--- config.mk ---
export PLATFORM = ihp-sg13g2
export DESIGN_NAME = instr_fetch
export DESIGN_NICKNAME = d
export VERILOG_FILES = /design/src/rtl/instr_fetch_pkg.sv /design/src/rtl/instr_fetch.sv
export SDC_FILE = /design/constraint.sdc
export NUM_CORES = 1
export LEC_CHECK = 0
export BUFFER_PORTS_ARGS = -buffer_cell sg13g2_buf_4
export CAP_MARGIN = 20
export CORE_ASPECT_RATIO = 1.5
export CORE_MARGIN = 24
export CORE_UTILIZATION = 24
export CTS_BUF_LIST = sg13g2_buf_4
export DETAILED_ROUTE_END_ITERATION = 10
export PLACE_DENSITY = 0.4
export SLEW_MARGIN = 25
export SYNTH_ARGS = -nofsm -noshare
export SYNTH_HDL_FRONTEND = slang
export SYNTH_SLANG_ARGS = --single-unit
--- constraint.sdc ---
create_clock -name clk -period 9.6 [get_ports clk]
set_input_delay 0.48 -clock clk [delete_from_list [all_inputs] [get_ports clk]]
set_output_delay 0.48 -clock clk [all_outputs]
set_load 0.01 [all_outputs]
--- src/rtl/instr_fetch_pkg.sv ---
// Shared types and constants for the instruction fetch stage.
// Holds the fetch FSM encoding, the IF/ID register layout and the NOP word.
// Imported by instr_fetch; no logic of its own.
package instr_fetch_pkg;

  localparam int ILEN = 32;

  // NOP = addi x0, x0, 0
  localparam logic [ILEN-1:0] NOP = 32'h0000_0013;

  typedef enum logic [1:0] {
    IDLE     = 2'd0,
    FETCH    = 2'd1,
    WAIT_DEC = 2'd2,
    FLUSH    = 2'd3
  } if_state_t;

  // One IF/ID slot: the instruction word and the address it came from.
  typedef struct packed {
    logic [ILEN-1:0] instr;
    logic [31:0]     pc;
  } ifid_t;

  // Fetch addresses are always word aligned.
  function automatic logic [31:0] align4(input logic [31:0] a);
    return {a[31:2], 2'b00};
  endfunction

endpackage

--- src/rtl/instr_fetch.sv ---
// Instruction fetch: issues word requests to imem and fills the IF/ID register.
// Latency: ack in cycle N -> instr/pc valid in cycle N+1; back-to-back acks give one instr per cycle.
// Backpressure: stall holds IF/ID; one word in flight is absorbed by a one-entry skid, then requests stop.
module instr_fetch
  import instr_fetch_pkg::*;
#(
  parameter logic [31:0] RESET_PC = 32'h0000_0000
) (
  input  logic            clk,
  input  logic            rst,
  output logic            imem_req,
  output logic [31:0]     imem_addr,
  input  logic            imem_ack,
  input  logic [ILEN-1:0] imem_rdata,
  input  logic            stall,
  input  logic            redirect,
  input  logic [31:0]     redirect_pc,
  output logic            instr_valid,
  output logic [ILEN-1:0] instr,
  output logic [31:0]     pc,
  output logic [31:0]     pc_plus4
);

  if_state_t   state_q, state_d;
  logic [31:0] req_addr_q, req_addr_d;
  // Redirect target parked while FLUSH waits out the stale request.
  logic [31:0] tgt_q, tgt_d;
  ifid_t       ifid_q, ifid_d;
  logic        valid_q, valid_d;
  ifid_t       skid_q, skid_d;
  logic        skid_vld_q, skid_vld_d;

  assign imem_addr   = req_addr_q;
  assign instr_valid = valid_q;
  assign instr       = ifid_q.instr;
  assign pc          = ifid_q.pc;
  assign pc_plus4    = ifid_q.pc + 32'd4;

  // Register all fetch state; reset abandons any outstanding request.
  always_ff @(posedge clk or posedge rst) begin
    if (rst) begin
      state_q    <= IDLE;
      req_addr_q <= RESET_PC;
      tgt_q      <= RESET_PC;
      ifid_q     <= '{instr: NOP, pc: RESET_PC};
      valid_q    <= 1'b0;
      skid_q     <= '{instr: NOP, pc: RESET_PC};
      skid_vld_q <= 1'b0;
    end else begin
      state_q    <= state_d;
      req_addr_q <= req_addr_d;
      tgt_q      <= tgt_d;
      ifid_q     <= ifid_d;
      valid_q    <= valid_d;
      skid_q     <= skid_d;
      skid_vld_q <= skid_vld_d;
    end
  end

  // Next-state and datapath updates; redirect outranks ack and stall everywhere.
  always_comb begin
    state_d    = state_q;
    req_addr_d = req_addr_q;
    tgt_d      = tgt_q;
    ifid_d     = ifid_q;
    valid_d    = valid_q;
    skid_d     = skid_q;
    skid_vld_d = skid_vld_q;
    imem_req   = 1'b0;

    case (state_q)
      IDLE: begin
        // Any ack seen here belongs to a request abandoned by reset.
        state_d = FETCH;
        if (redirect) begin
          req_addr_d = align4(redirect_pc);
        end
      end

      FETCH: begin
        imem_req = 1'b1;
        if (redirect) begin
          valid_d    = 1'b0;
          skid_vld_d = 1'b0;
          if (imem_ack) begin
            req_addr_d = align4(redirect_pc);
            state_d    = FETCH;
          end else begin
            // The old request is still on the bus; it must complete first.
            tgt_d   = align4(redirect_pc);
            state_d = FLUSH;
          end
        end else if (imem_ack) begin
          req_addr_d = req_addr_q + 32'd4;
          if (!valid_q || !stall) begin
            ifid_d.instr = imem_rdata;
            ifid_d.pc    = req_addr_q;
            valid_d      = 1'b1;
          end else begin
            skid_d.instr = imem_rdata;
            skid_d.pc    = req_addr_q;
            skid_vld_d   = 1'b1;
            state_d      = WAIT_DEC;
          end
        end else if (!stall) begin
          valid_d = 1'b0;
        end
      end

      WAIT_DEC: begin
        if (redirect) begin
          valid_d    = 1'b0;
          skid_vld_d = 1'b0;
          req_addr_d = align4(redirect_pc);
          state_d    = FETCH;
        end else if (!stall && skid_vld_q) begin
          ifid_d     = skid_q;
          skid_vld_d = 1'b0;
          state_d    = FETCH;
        end
      end

      FLUSH: begin
        imem_req = 1'b1;
        valid_d  = 1'b0;
        if (redirect) begin
          tgt_d = align4(redirect_pc);
        end
        if (imem_ack) begin
          // Returned word is stale and dropped; resume at the latest target.
          req_addr_d = redirect ? align4(redirect_pc) : tgt_q;
          state_d    = FETCH;
        end
      end

      default: begin
        state_d = IDLE;
      end
    endcase
  end

endmodule

# Word level (Yosys, flattened, before mapping)
# Cells that the tools add are included.
# totals
ff_bits,196
output_inout_bits,130
word_cells,85
# op_classes
addsub,2
n_eq_ne,18
n_mux,37
n_bitwise,2
n_reduce_logical,17
# ops
op,count
$mux 64,5
$mux 32,8
$pmux 64 s2,1
$pmux 32 s3,1
$add 32x3->32 const B,2
$pmux 32 s2,1
$ne 2x2->1 const B,9
$reduce_and 4->1,4
$mux 2,7
$mux 1,11
$ne 3x3->1 const B,3
$ne 4x4->1 const B,2
$pmux 2 s4,1
$reduce_and 3->1,2
$reduce_and 6->1,1
$eq 2x2->1 const B,2
$reduce_bool 2->1,2
$reduce_or 2->1,2
$pmux 1 s3,1
$reduce_bool 3->1,1
$eq 2x1->1 const B,1
$logic_not 1->1,2
$logic_not 2->1,1
$ne 2x1->1 const B,1
4 further kinds,5

# Longest topological paths before layout
# Gate-level depths: netlist (run 1).
# depth
ltp_word,6
ltp_mapped,9
mapped_depth_nobuf,5

# Worst setup path before layout (run 1)
# OpenSTA, ideal clock, no wires.
# synth_timing
path_type,reg2out
from,register ifid_q (netlist bit pc[3])
to,output port pc_plus4[26]
t_arrival_ps,1229
t_required_ps,9120
setup_slack_ps,7891
stages_incl_launch_ff,9
n_path_buf,3
path_cell_list,dfrbpq_1 > and4_1 > buf_1 > and3_1 > buf_2 > and3_1 > buf_2 > nand4_1 > xnor2_1
# synth_via
elab_chain_cells,1
# synth_lines
item,line,source
start: declaration,instr_fetch.sv:28,"ifid_t ifid_q, ifid_d;"
start signal: assignment,instr_fetch.sv:45,"ifid_q <= '{instr: NOP, pc: RESET_PC};"
start signal: assignment,instr_fetch.sv:53,ifid_q <= ifid_d;
$add 32x3->32,instr_fetch.sv:37,assign pc_plus4 = ifid_q.pc + 32'd4;
end: declaration,instr_fetch.sv:21,output logic [31:0] pc_plus4
# Every way passes these cells.

# Worst setup path after layout (run 1)
# layout_timing
from,register ifid_q (netlist bit pc[13])
to,output port pc_plus4[26]
# The elaborated chain is that of the path after synthesis.

==> results.toml, run 1 <==
[routing]
drtIter0Drc = 293
routedWlPerCell_um = 35.18
drt-vias-per-instance = 6.180
firstDrtPassIters = 4
drtAntennaViolNets = 0
wl_um = 48340
vias = 8492
drc = 0

[yosys]
yosysUniqueCellTypes = 33
syn_area_per_cell_um2 = 16.99
yosysSeqAreaShare_pct = 51.38
syn-num-nets = 1169
ys_seq_elements = 196
yosys_warnings = 1
synth_area_um2 = 18690
syn_inst = 1100

[setup_path]
arrival_ns = 2.17
slowest_stage = "nor3_1"
endpoint_kind = "output pin"
path_class = "flip-flop to output pin"
timing.reg2reg.setup_slack_ns = 7.33
cp-startpoint = "pc[13]"
worstPathCellList = "nand2_1 -> nor3_1 -> and3_1 -> buf_1 -> nand4_1 -> xnor2_1 -> buf_4"
timing.rr.end = "imem_addr[31]"
r2r_cells = 5
critPathBufInv = 2
cp_slowest_stage_delay_ns = 0.43
crit_required_ns = 9.12
path_max_fanout = 8
cp-start-kind = "flip-flop"
critPathTopFamily = "simple AND/OR/NAND/NOR gates"
r2r-start = "imem_addr[24]"

[floorplan]
dieArea_um2 = 107500
n_tap_cell = 0
chipWidth_um = 275.8
core_um2 = 76540
ios = 199
start_util_pct = 24.42
die_h_um = 389.8
num_rows = 89

[hold_path]
min_to = "tgt_q[28]"
hp-class = "input pin to flip-flop"
holdCritStartpoint = "redirect_pc[28]"
hold_depth = 3

[final_layout]
syn2layout_area_growth_pct = 19.08
fin_area_um2 = 22250
layout-drive-gt1-share_pct = 18.12
register_area_um2 = 9602
fill_cells = 5187
num_antenna_cells = 0
multi_input_area_um2 = 7953
nNetsFinal = 1441

[place]
placed_cell_area_um2 = 21520
hpwl_um = 39080
gp_congestion = 0.5373
io_buffer_count = 196

[global_route]
overflow = 0
grt_pass1_wl_um = 71160
grt_max_degree = 17
antenna_found_initial = 0
grt_pass1_vias = 9197
grtUsageTotal_pct = 5.912

[timing]
skew_ns = 0.01499
tightest_slew_ns = 0.6712
report.final.hold_viol_count = 0
finalCritPeriodShare_pct = 27.63
rsz0062_at_grt = "no"
max-slew-margin-rel_pct = 73.23
drv_fanout = 1
slew_violations = 0
finalSetupTns_ns = 0
period_minus_slack_ns = 2.652
max_freq_ghz = 0.3770
setup_viol = 0

[clocking]
hold_buffers = 0
cts_max_level = 5
cts_buffers = 49
cts_sinks = 196
tritoncts = "built"
clk_latency_ns = 0.43
cts_resized = 0
clockRootBuffer = "buf_4"
clkTransAtPathRegs_ns = 0.06
cts_max_path_buffers = 3
cts_setup_buffers = 0

[power]
powerDensity_nw_per_um2 = 105.2
total_power_mw = 2.341
power.leakage_nw = 3497
ir_drop_uv = 1937

[run]
maxCapViolCount = 0

[outcome]
status = "finished, violations left"
violations = "fanout limit"
[cells by family after synthesis]
family          Yosys count  synth area share, %
xor+xnor                 39                3.029
buf+inv                 138                6.068
simple gates            370                17.13
flops                   196                51.38
compound gates          268                13.75
mux                      89                8.651
[cell usage after synthesis (all sizes together)]
master | instances | area, µm²
mux2 | 89 | 1617
nand3b | 5 | 63.50
nor3 | 15 | 136.1
and3 | 7 | 88.91
and2 | 61 | 553.4
nor4 | 6 | 76.20
nor2b | 16 | 145.2
xor2 | 11 | 159.7
a21o | 6 | 76.20
xnor2 | 28 | 406.4
nand3 | 24 | 217.7
nand4 | 16 | 174.2
nor2 | 123 | 892.7
or2 | 6 | 54.43
a21oi | 155 | 1412
a221oi | 17 | 246.8
nand2 | 61 | 442.7
dfrbpq | 196 | 9602
o21ai | 80 | 725.8
or4 | 3 | 45.36
and4 | 10 | 145.2
buf | 104 | 948.9
or3 | 3 | 38.10
inv | 34 | 185.1
nand2b | 14 | 127.0
a22oi | 10 | 108.5
[cell usage in the layout (no fill, tap or decap), drive strengths merged, types with 5 or more instances in the layout]
cell      n
buf     374
and2     61
nand2b   14
nor4      6
nand4    16
nor2    123
and4     10
or2       6
nand3    24
a221oi   17
dfrbpq  196
a21oi   155
inv      38
nor3     15
mux2     89
xnor2    28
nand3b    5
o21ai    80
nor2b    16
and3      7
a22oi    10
nand2    61
xor2     11
a21o      6
[where the power goes]
part	internal (mW)	switching [mW]	total [mW]
registers	1.34	0.111	1.45
logic	0.269	0.224	0.493
clock network	0.189	0.204	0.396
[through the flow]
stage / instances / util (%) / worst slack (ns) / hold WS, ns
finish: 1374 / 29.07 / 6.948 / 0.2037
global route: 1374 / 29.07 / 6.627 / 0.1114
CTS: 1374 / 29.07 / 6.834 / 0.1557
detailed placement: 1321 / 28.12 / 6.899 / 0.2687
global placement: 1321 / 28.12 / 6.935 / 0.2682
floorplan: 1100 / - / 5.588 / 0.2562
[routing by layer]
layer	up-vias	global-route usage, %	routed length (µm)
Metal1	4467	-	-
Metal4	0	0	508
Metal3	68	10.51	23820
Metal2	3957	13.37	24010
Metal5	-	0	0
[worst register-to-register path, delay by kind of cell, from the launching register on]
family / cells / stage delay [ns]
compound gates: 1 / 0.15
xor+xnor: 1 / 0.17
flops: 1 / 0.28
simple gates: 3 / 1.53
[how the worst max path moves through the flow]
stage | end | slack, ns | depth (start not counted)
2_1_floorplan | imem_addr[0] | 5.59 | 1
3_3_place_gp | tgt_q[6] | 6.93 | 8
3_5_place_dp | tgt_q[6] | 6.90 | 8
4_1_cts | pc_plus4[26] | 6.83 | 7
5_1_grt | pc_plus4[31] | 6.63 | 7
6_report | pc_plus4[26] | 6.95 | 7
[final cells by class]
cell class | count | share of cell area [%]
clock buffers | 49 | 3.196
clock inverters | 4 | 0.09784
inverters | 34 | 0.8316
multi-input cells | 766 | 35.74
flip-flops and latches | 196 | 43.15
repair buffers | 325 | 16.99
[registers in the layout, indices dropped and copies added, names as in the netlist]
name,count
instr,32
skid_vld_q,1
imem_addr,32
skid_q,64
pc,32
tgt_q,32
instr_valid,1
state_q,2
No activity file was read; power rests on OpenSTA's default activity.
==> inputs of run 2 (changes only) <==
--- a/config.mk
+++ b/config.mk
@@ -12,7 +12,7 @@
 export CORE_UTILIZATION = 24
 export CTS_BUF_LIST = sg13g2_buf_4
 export DETAILED_ROUTE_END_ITERATION = 10
-export PLACE_DENSITY = 0.4
+export PLACE_DENSITY = 0.41
 export SLEW_MARGIN = 25
 export SYNTH_ARGS = -nofsm -noshare
 export SYNTH_HDL_FRONTEND = slang
==> constraint.sdc (replaced) <==
create_clock -name clk -period 2.2 [get_ports clk]
set_input_delay 0.11 -clock clk [delete_from_list [all_inputs] [get_ports clk]]
set_output_delay 0.11 -clock clk [all_outputs]
set_load 0.01 [all_outputs]
==> run 2 against run 1 <==
Against the previous run:
- the flow still finishes with violations (fanout limit)
- count of clock-buffer cells in the layout did not move
- core utilization is 2.1 points higher
- cell count rose by 8.1%
- setup slack got worse by 6.6 ns
- via count up 5.9%
- global-route usage is 0.25 points higher
- first-iteration DRC count increased by 29%
- sequential power rose to 4.4 times the previous value
- die area unchanged
- sequential share of layout area fell by 2.9 points
- clock power rose to 4.4 times the previous value
- register-to-register slack lost 6.8 ns
- highest routed layer unchanged
==> results.toml, run 2 (synthesized netlist as in run 1, its figures left out) <==
[outcome]
status = "finished, violations left"
violations = "fanout limit"

[power]
power_switching_mw = 2.391
clkPwrFrac_pct = 16.7
p_comb_share_pct = 22.1
powerDensity_nw_per_um2 = 433.5
ir_drop_uv = 6535
intPower_mw = 7.939
power.leakage_nw = 3423
p_seq_share_pct = 61.2
power.share.switching_pct = 23.14
total_power_mw = 10.33

[floorplan]
n_tap_cell = 0
ios = 199
core_um2 = 76540
chipWidth_um = 275.8
start_util_pct = 24.42
dieArea_um2 = 107500
die_h_um = 389.8
num_rows = 89

[final_layout]
layout_commonest_cell = "buf_4"
nNetsFinal = 1552
postLayoutCoreUtil_pct = 31.14
post_layout_nonfiller_instances = 1485
fin_area_um2 = 23840
layout-drive-gt1-share_pct = 18.59
fill_cells = 5125
num_antenna_cells = 0
largest_reg_flops = 64
final_cell_mix = "buf_4 (247), dfrbpq_1 (196), a21oi_1 (154)"
syn2layout_area_growth_pct = 27.54
top_register = "skid_q"

[clocking]
clkTransAtPathRegs_ns = 0.05
cts_max_level = 5
clk_latency_ns = 0.43
cts_max_path_buffers = 3
tritoncts = "built"
cts_buffers = 49
clockRootBuffer = "buf_4"
cts_sinks = 196

[global_route]
grt_max_degree = 17
grt_pass1_wl_um = 74510
overflow = 0
grtUsageTotal_pct = 6.164
antenna_found_initial = 0
grt_pass1_vias = 9766

[place]
io_buffer_count = 196
placed_cell_area_um2 = 21970
hpwl_um = 40030
placed_cells = 1361
gp_congestion = 0.5354
pre_cts_ws_ns = 0.4291

[setup_path]
cp-endpoint = "pc_plus4[26]"
timing.rr.end = "pc[5]"
r2r-start = "state_q[1]"
timing.reg2reg.setup_slack_ns = 0.51
path_max_fanout = 4
critPathTopFamily = "simple AND/OR/NAND/NOR gates"
r2r_cells = 9
cp_slowest_stage_delay_ns = 0.25
path_class = "flip-flop to output pin"
critPathBufInv = 3
endpoint_kind = "output pin"
crit_required_ns = 2.09
slowest_stage = "dfrbpq_1"
cp-start-kind = "flip-flop"
worstPathCellList = "nand2_1 -> nor3_2 -> buf_2 -> and3_2 -> buf_1 -> nand4_1 -> xnor2_1 -> buf_4"
arrival_ns = 1.77
cp-startpoint = "pc[13]"
crit_cells = 8

[routing]
firstDrtPassIters = 4
drc = 0
drtAntennaViolNets = 0
vias = 8992
wl_um = 50390
drtIter0Drc = 378
drt-vias-per-instance = 6.055
routedWlPerCell_um = 33.93

[timing]
report.final.hold_viol_count = 0
rsz0062_at_grt = "no"
fin_ws_ns = 0.3201
setup_viol = 0
max_freq_ghz = 0.5319
drv_fanout = 1
tightest_slew_ns = 0.3761
slew_violations = 0
whs_ns = 0.2208
finalCritPeriodShare_pct = 85.45
finalSetupTns_ns = 0
max-slew-margin-rel_pct = 85.00
period_minus_slack_ns = 1.880
skew_ns = 0.01373

[hold_path]
holdCritStartpoint = "imem_rdata[1]"
hold_depth = 3
hp-class = "input pin to flip-flop"

[run]
maxCapViolCount = 0
==> run 2: changes by cell type in the layout (fill, tap and decap cells not counted) <==
cell	before	now
buf_1	129	152
buf_8	0	8
and3_2	0	2
buf_4	245	247
and3_1	7	5
buf_2	0	12
and4_1	10	9
inv_2	0	1
nor3_1	15	14
nor3_2	0	1
inv_1	38	37
and4_2	0	1
dlygate4sd3_1	0	66
==> run 2: worst min path at each step <==
stage,endpoint,slack [ns]
finish,skid_q[33],0.22
global placement,skid_q[36],0.27
global route,skid_q[33],0.15
CTS,skid_q[33],0.18
floorplan,skid_q[32],0.18
detailed placement,skid_q[36],0.27
==> run 2: power groups by stage <==
stage / clock, mW / combinational, mW / sequential, mW
6_report: 1.73 / 2.28 / 6.32
5_1_grt: 1.94 / 2.55 / 6.41
4_1_cts: 1.80 / 2.35 / 6.33
3_5_place_dp: 0 / 2.26 / 6.40
3_3_place_gp: 0 / 2.27 / 6.38
2_1_floorplan: 0 / 1.08 / 6.29
==> run 2: worst min-delay path, delay by kind of cell <==
| family | cells | cell delay (ns) |
|---|---|---|
| buf+inv | 2 | 0.44 |
| compound gates | 1 | 0.06 |
==> run 2: final cells by class <==
type	count	area [µm²]	share of cell area, %
repair buffers	436	5352	22.46
flip-flops and latches	196	9602	40.28
inverters	34	186.9	0.7840
multi-input cells	766	7962	33.40
clock inverters	4	21.77	0.09134
clock buffers	49	711.2	2.984
==> run 2: per-layer routing <==
layer   track usage [%]  wire length (µm)
Metal5                0                 0
Metal4                0               535
Metal3            10.76             24550
Metal2            14.19             25310
==> run 2: repair_timing <==
| action | 4_1_cts | 5_1_grt |
|---|---|---|
| hold endpoints to repair | 127 | 0 |
| hold buffers | 66 | 0 |
| setup buffers | 0 | 5 |
| setup endpoints to repair | 3 | 9 |
| pin swaps | 0 | 3 |
| gates resized for setup | 2 | 5 |
==> inputs of run 3 (changes only) <==
--- a/config.mk
+++ b/config.mk
@@ -8,11 +8,10 @@
 export BUFFER_PORTS_ARGS = -buffer_cell sg13g2_buf_4
 export CAP_MARGIN = 20
 export CORE_ASPECT_RATIO = 1.5
-export CORE_MARGIN = 24
 export CORE_UTILIZATION = 24
 export CTS_BUF_LIST = sg13g2_buf_4
 export DETAILED_ROUTE_END_ITERATION = 10
-export PLACE_DENSITY = 0.41
+export PLACE_DENSITY = 0.4
 export SLEW_MARGIN = 25
 export SYNTH_ARGS = -nofsm -noshare
 export SYNTH_HDL_FRONTEND = slang
==> constraint.sdc (replaced) <==
create_clock -name clk -period 2.15 [get_ports clk]
set_input_delay 0.1075 -clock clk [delete_from_list [all_inputs] [get_ports clk]]
set_output_delay 0.1075 -clock clk [all_outputs]
set_load 0.01 [all_outputs]
==> run 3 against run 2 <==
Against the previous run:
- cell count decreased by 0.47%
- total power is 1.9% higher
- core utilization shrank 0.51 points
- setup slack got worse by 0.093 ns
- sequential power up 3%
- global-route usage rose by 0.25 points
- clock skew decreased by 0.0049 ns
- cell area shrank 0.53%
- non-clock buffer count is 7 lower
- the run still ends with fanout limit unresolved
- largest cell class unchanged
- die area fell by 7.9%
- wire length shrank 4.5%
==> results.toml, run 3 (synthesized netlist as in run 1, its figures left out) <==
[outcome]
status = "finished, violations left"
violations = "fanout limit"

[final_layout]
register_area_um2 = 9607
num_antenna_cells = 0
postLayoutCoreUtil_pct = 30.63
fill_cells = 5188
syn2layout_area_growth_pct = 26.87
top_register = "skid_q"
post_layout_nonfiller_instances = 1478
multi_input_area_um2 = 7962
layout_commonest_cell = "buf_4"
final_cell_mix = "buf_4 (246), dfrbpq_1 (193), a21oi_1 (154)"
nNetsFinal = 1545
layout-drive-gt1-share_pct = 18.61
largest_reg_flops = 64

[place]
hpwl_um = 38240
io_buffer_count = 196
gp_congestion = 0.4866
placed_cells = 1353

[floorplan]
die_h_um = 376.8
n_tap_cell = 0
chipWidth_um = 262.8
ios = 199
dieArea_um2 = 99030
core_um2 = 77400
num_rows = 90
start_util_pct = 24.14

[timing]
skew_ns = 0.008823
max_freq_ghz = 0.5199
tightest_slew_ns = 0.4771
period_minus_slack_ns = 1.923
rsz0062_at_grt = "no"
finalCritPeriodShare_pct = 89.46
finalSetupTns_ns = 0
report.final.hold_viol_count = 0
max-slew-margin-rel_pct = 80.97
drv_fanout = 1
setup_viol = 0
slew_violations = 0

[routing]
firstDrtPassIters = 4
vias = 8879
drc = 0
drtAntennaViolNets = 0
wl_um = 48130
drt-vias-per-instance = 6.007
routedWlPerCell_um = 32.56
drtIter0Drc = 288
drt-metal2-wl_um = 23900
wl_metal4_um = 1086
wl_metal3_um = 23150

[setup_path]
path_max_fanout = 6
cp-start-kind = "flip-flop"
arrival_ns = 1.82
crit_required_ns = 2.04
endpoint_kind = "output pin"
path_class = "flip-flop to output pin"

[clocking]
clkTransAtPathRegs_ns = 0.05
cts_sinks = 196
cts_buffers = 49
clk_latency_ns = 0.42
clockRootBuffer = "buf_4"
cts_max_path_buffers = 3
cts_max_level = 5
tritoncts = "built"

[power]
ir_drop_uv = 5562
total_power_mw = 10.53
power.leakage_nw = 3485
powerDensity_nw_per_um2 = 444.0

[global_route]
antenna_found_initial = 0
grtUsageTotal_pct = 6.415
overflow = 0
grt_pass1_vias = 9774
grt_pass1_wl_um = 71650
grt_max_degree = 17

[run]
maxCapViolCount = 0

[hold_path]
hp-class = "input pin to flip-flop"
==> run 3: cell count changes in the layout (fill, tap and decap cells not counted), moves of 2 or more <==
cell | before | now
buf_8 | 8 | 4
dfrbpq_2 | 0 | 3
dfrbpq_1 | 196 | 193
buf_1 | 152 | 150
==> run 3: what timing repair did <==
action,CTS,global route
pin swaps,0,3
hold buffers,64,1
endpoints found under the setup margin,4,10
gates resized for setup,2,5
cloned,0,0
endpoints found under the hold margin,123,1
setup buffers,0,8
==> run 3: report_power, final <==
group,switching [mW],total [mW],internal (mW)
clock network,0.908,1.75,0.842
registers,0.495,6.48,5.99
logic,1.00,2.29,1.29
==> run 3: path summary, 6_finish.rpt <==
kind | start | to | slack [ns] | cells after the start
hold reg to reg | tgt_q[0] | tgt_q[0] | 0.28 | 1
max in group asynchronous | rst | skid_q[8] | 1.10 | 6
setup reg to reg | imem_addr[5] | imem_addr[29] | 0.46 | 7
min in group asynchronous | rst | skid_q[26] | 0.42 | 3
setup / recovery | pc[4] | pc_plus4[22] | 0.23 | 7
hold / removal | imem_ack | skid_vld_q | 0.04 | 5
==> run 3: layout make-up <==
cell class                 count  area share (%)
inverter                      34          0.7882
clock inverter                 4         0.09183
timing repair buffer         429           22.02
sequential                   196           40.52
multi-input combinational    766           33.58
clock buffer                  49           3.000
==> run 3: per-layer routing <==
metal   global-route usage, %  vias to the layer above  share of wire (%)
Metal1                      -                     4673                  -
Metal2                  14.79                     4107                 50
Metal3                  11.15                       99                 48
Metal4                      0                        0                2.3
Metal5                      0                        -                  0
==> run 3: worst max-delay path, stage by stage (launching register included) <==
cell	delay, ns
dfrbpq_2	0.23
and4_2	0.24
and3_2	0.21
buf_1	0.13
nand3_1	0.14
nor3_1	0.14
xor2_1	0.18
buf_4	0.14
==> run 3: stage by stage <==
stage	hold slack, ns	setup WS [ns]	cell area (µm²)
after global placement	0.2648	0.4610	21850
after CTS	0.01077	0.003691	23630
after global routing	0.002272	0.01019	23710
after detailed placement	0.2603	0.4144	21850
after floorplan	0.1796	0.1466	18690
final	0.04448	0.2266	23710
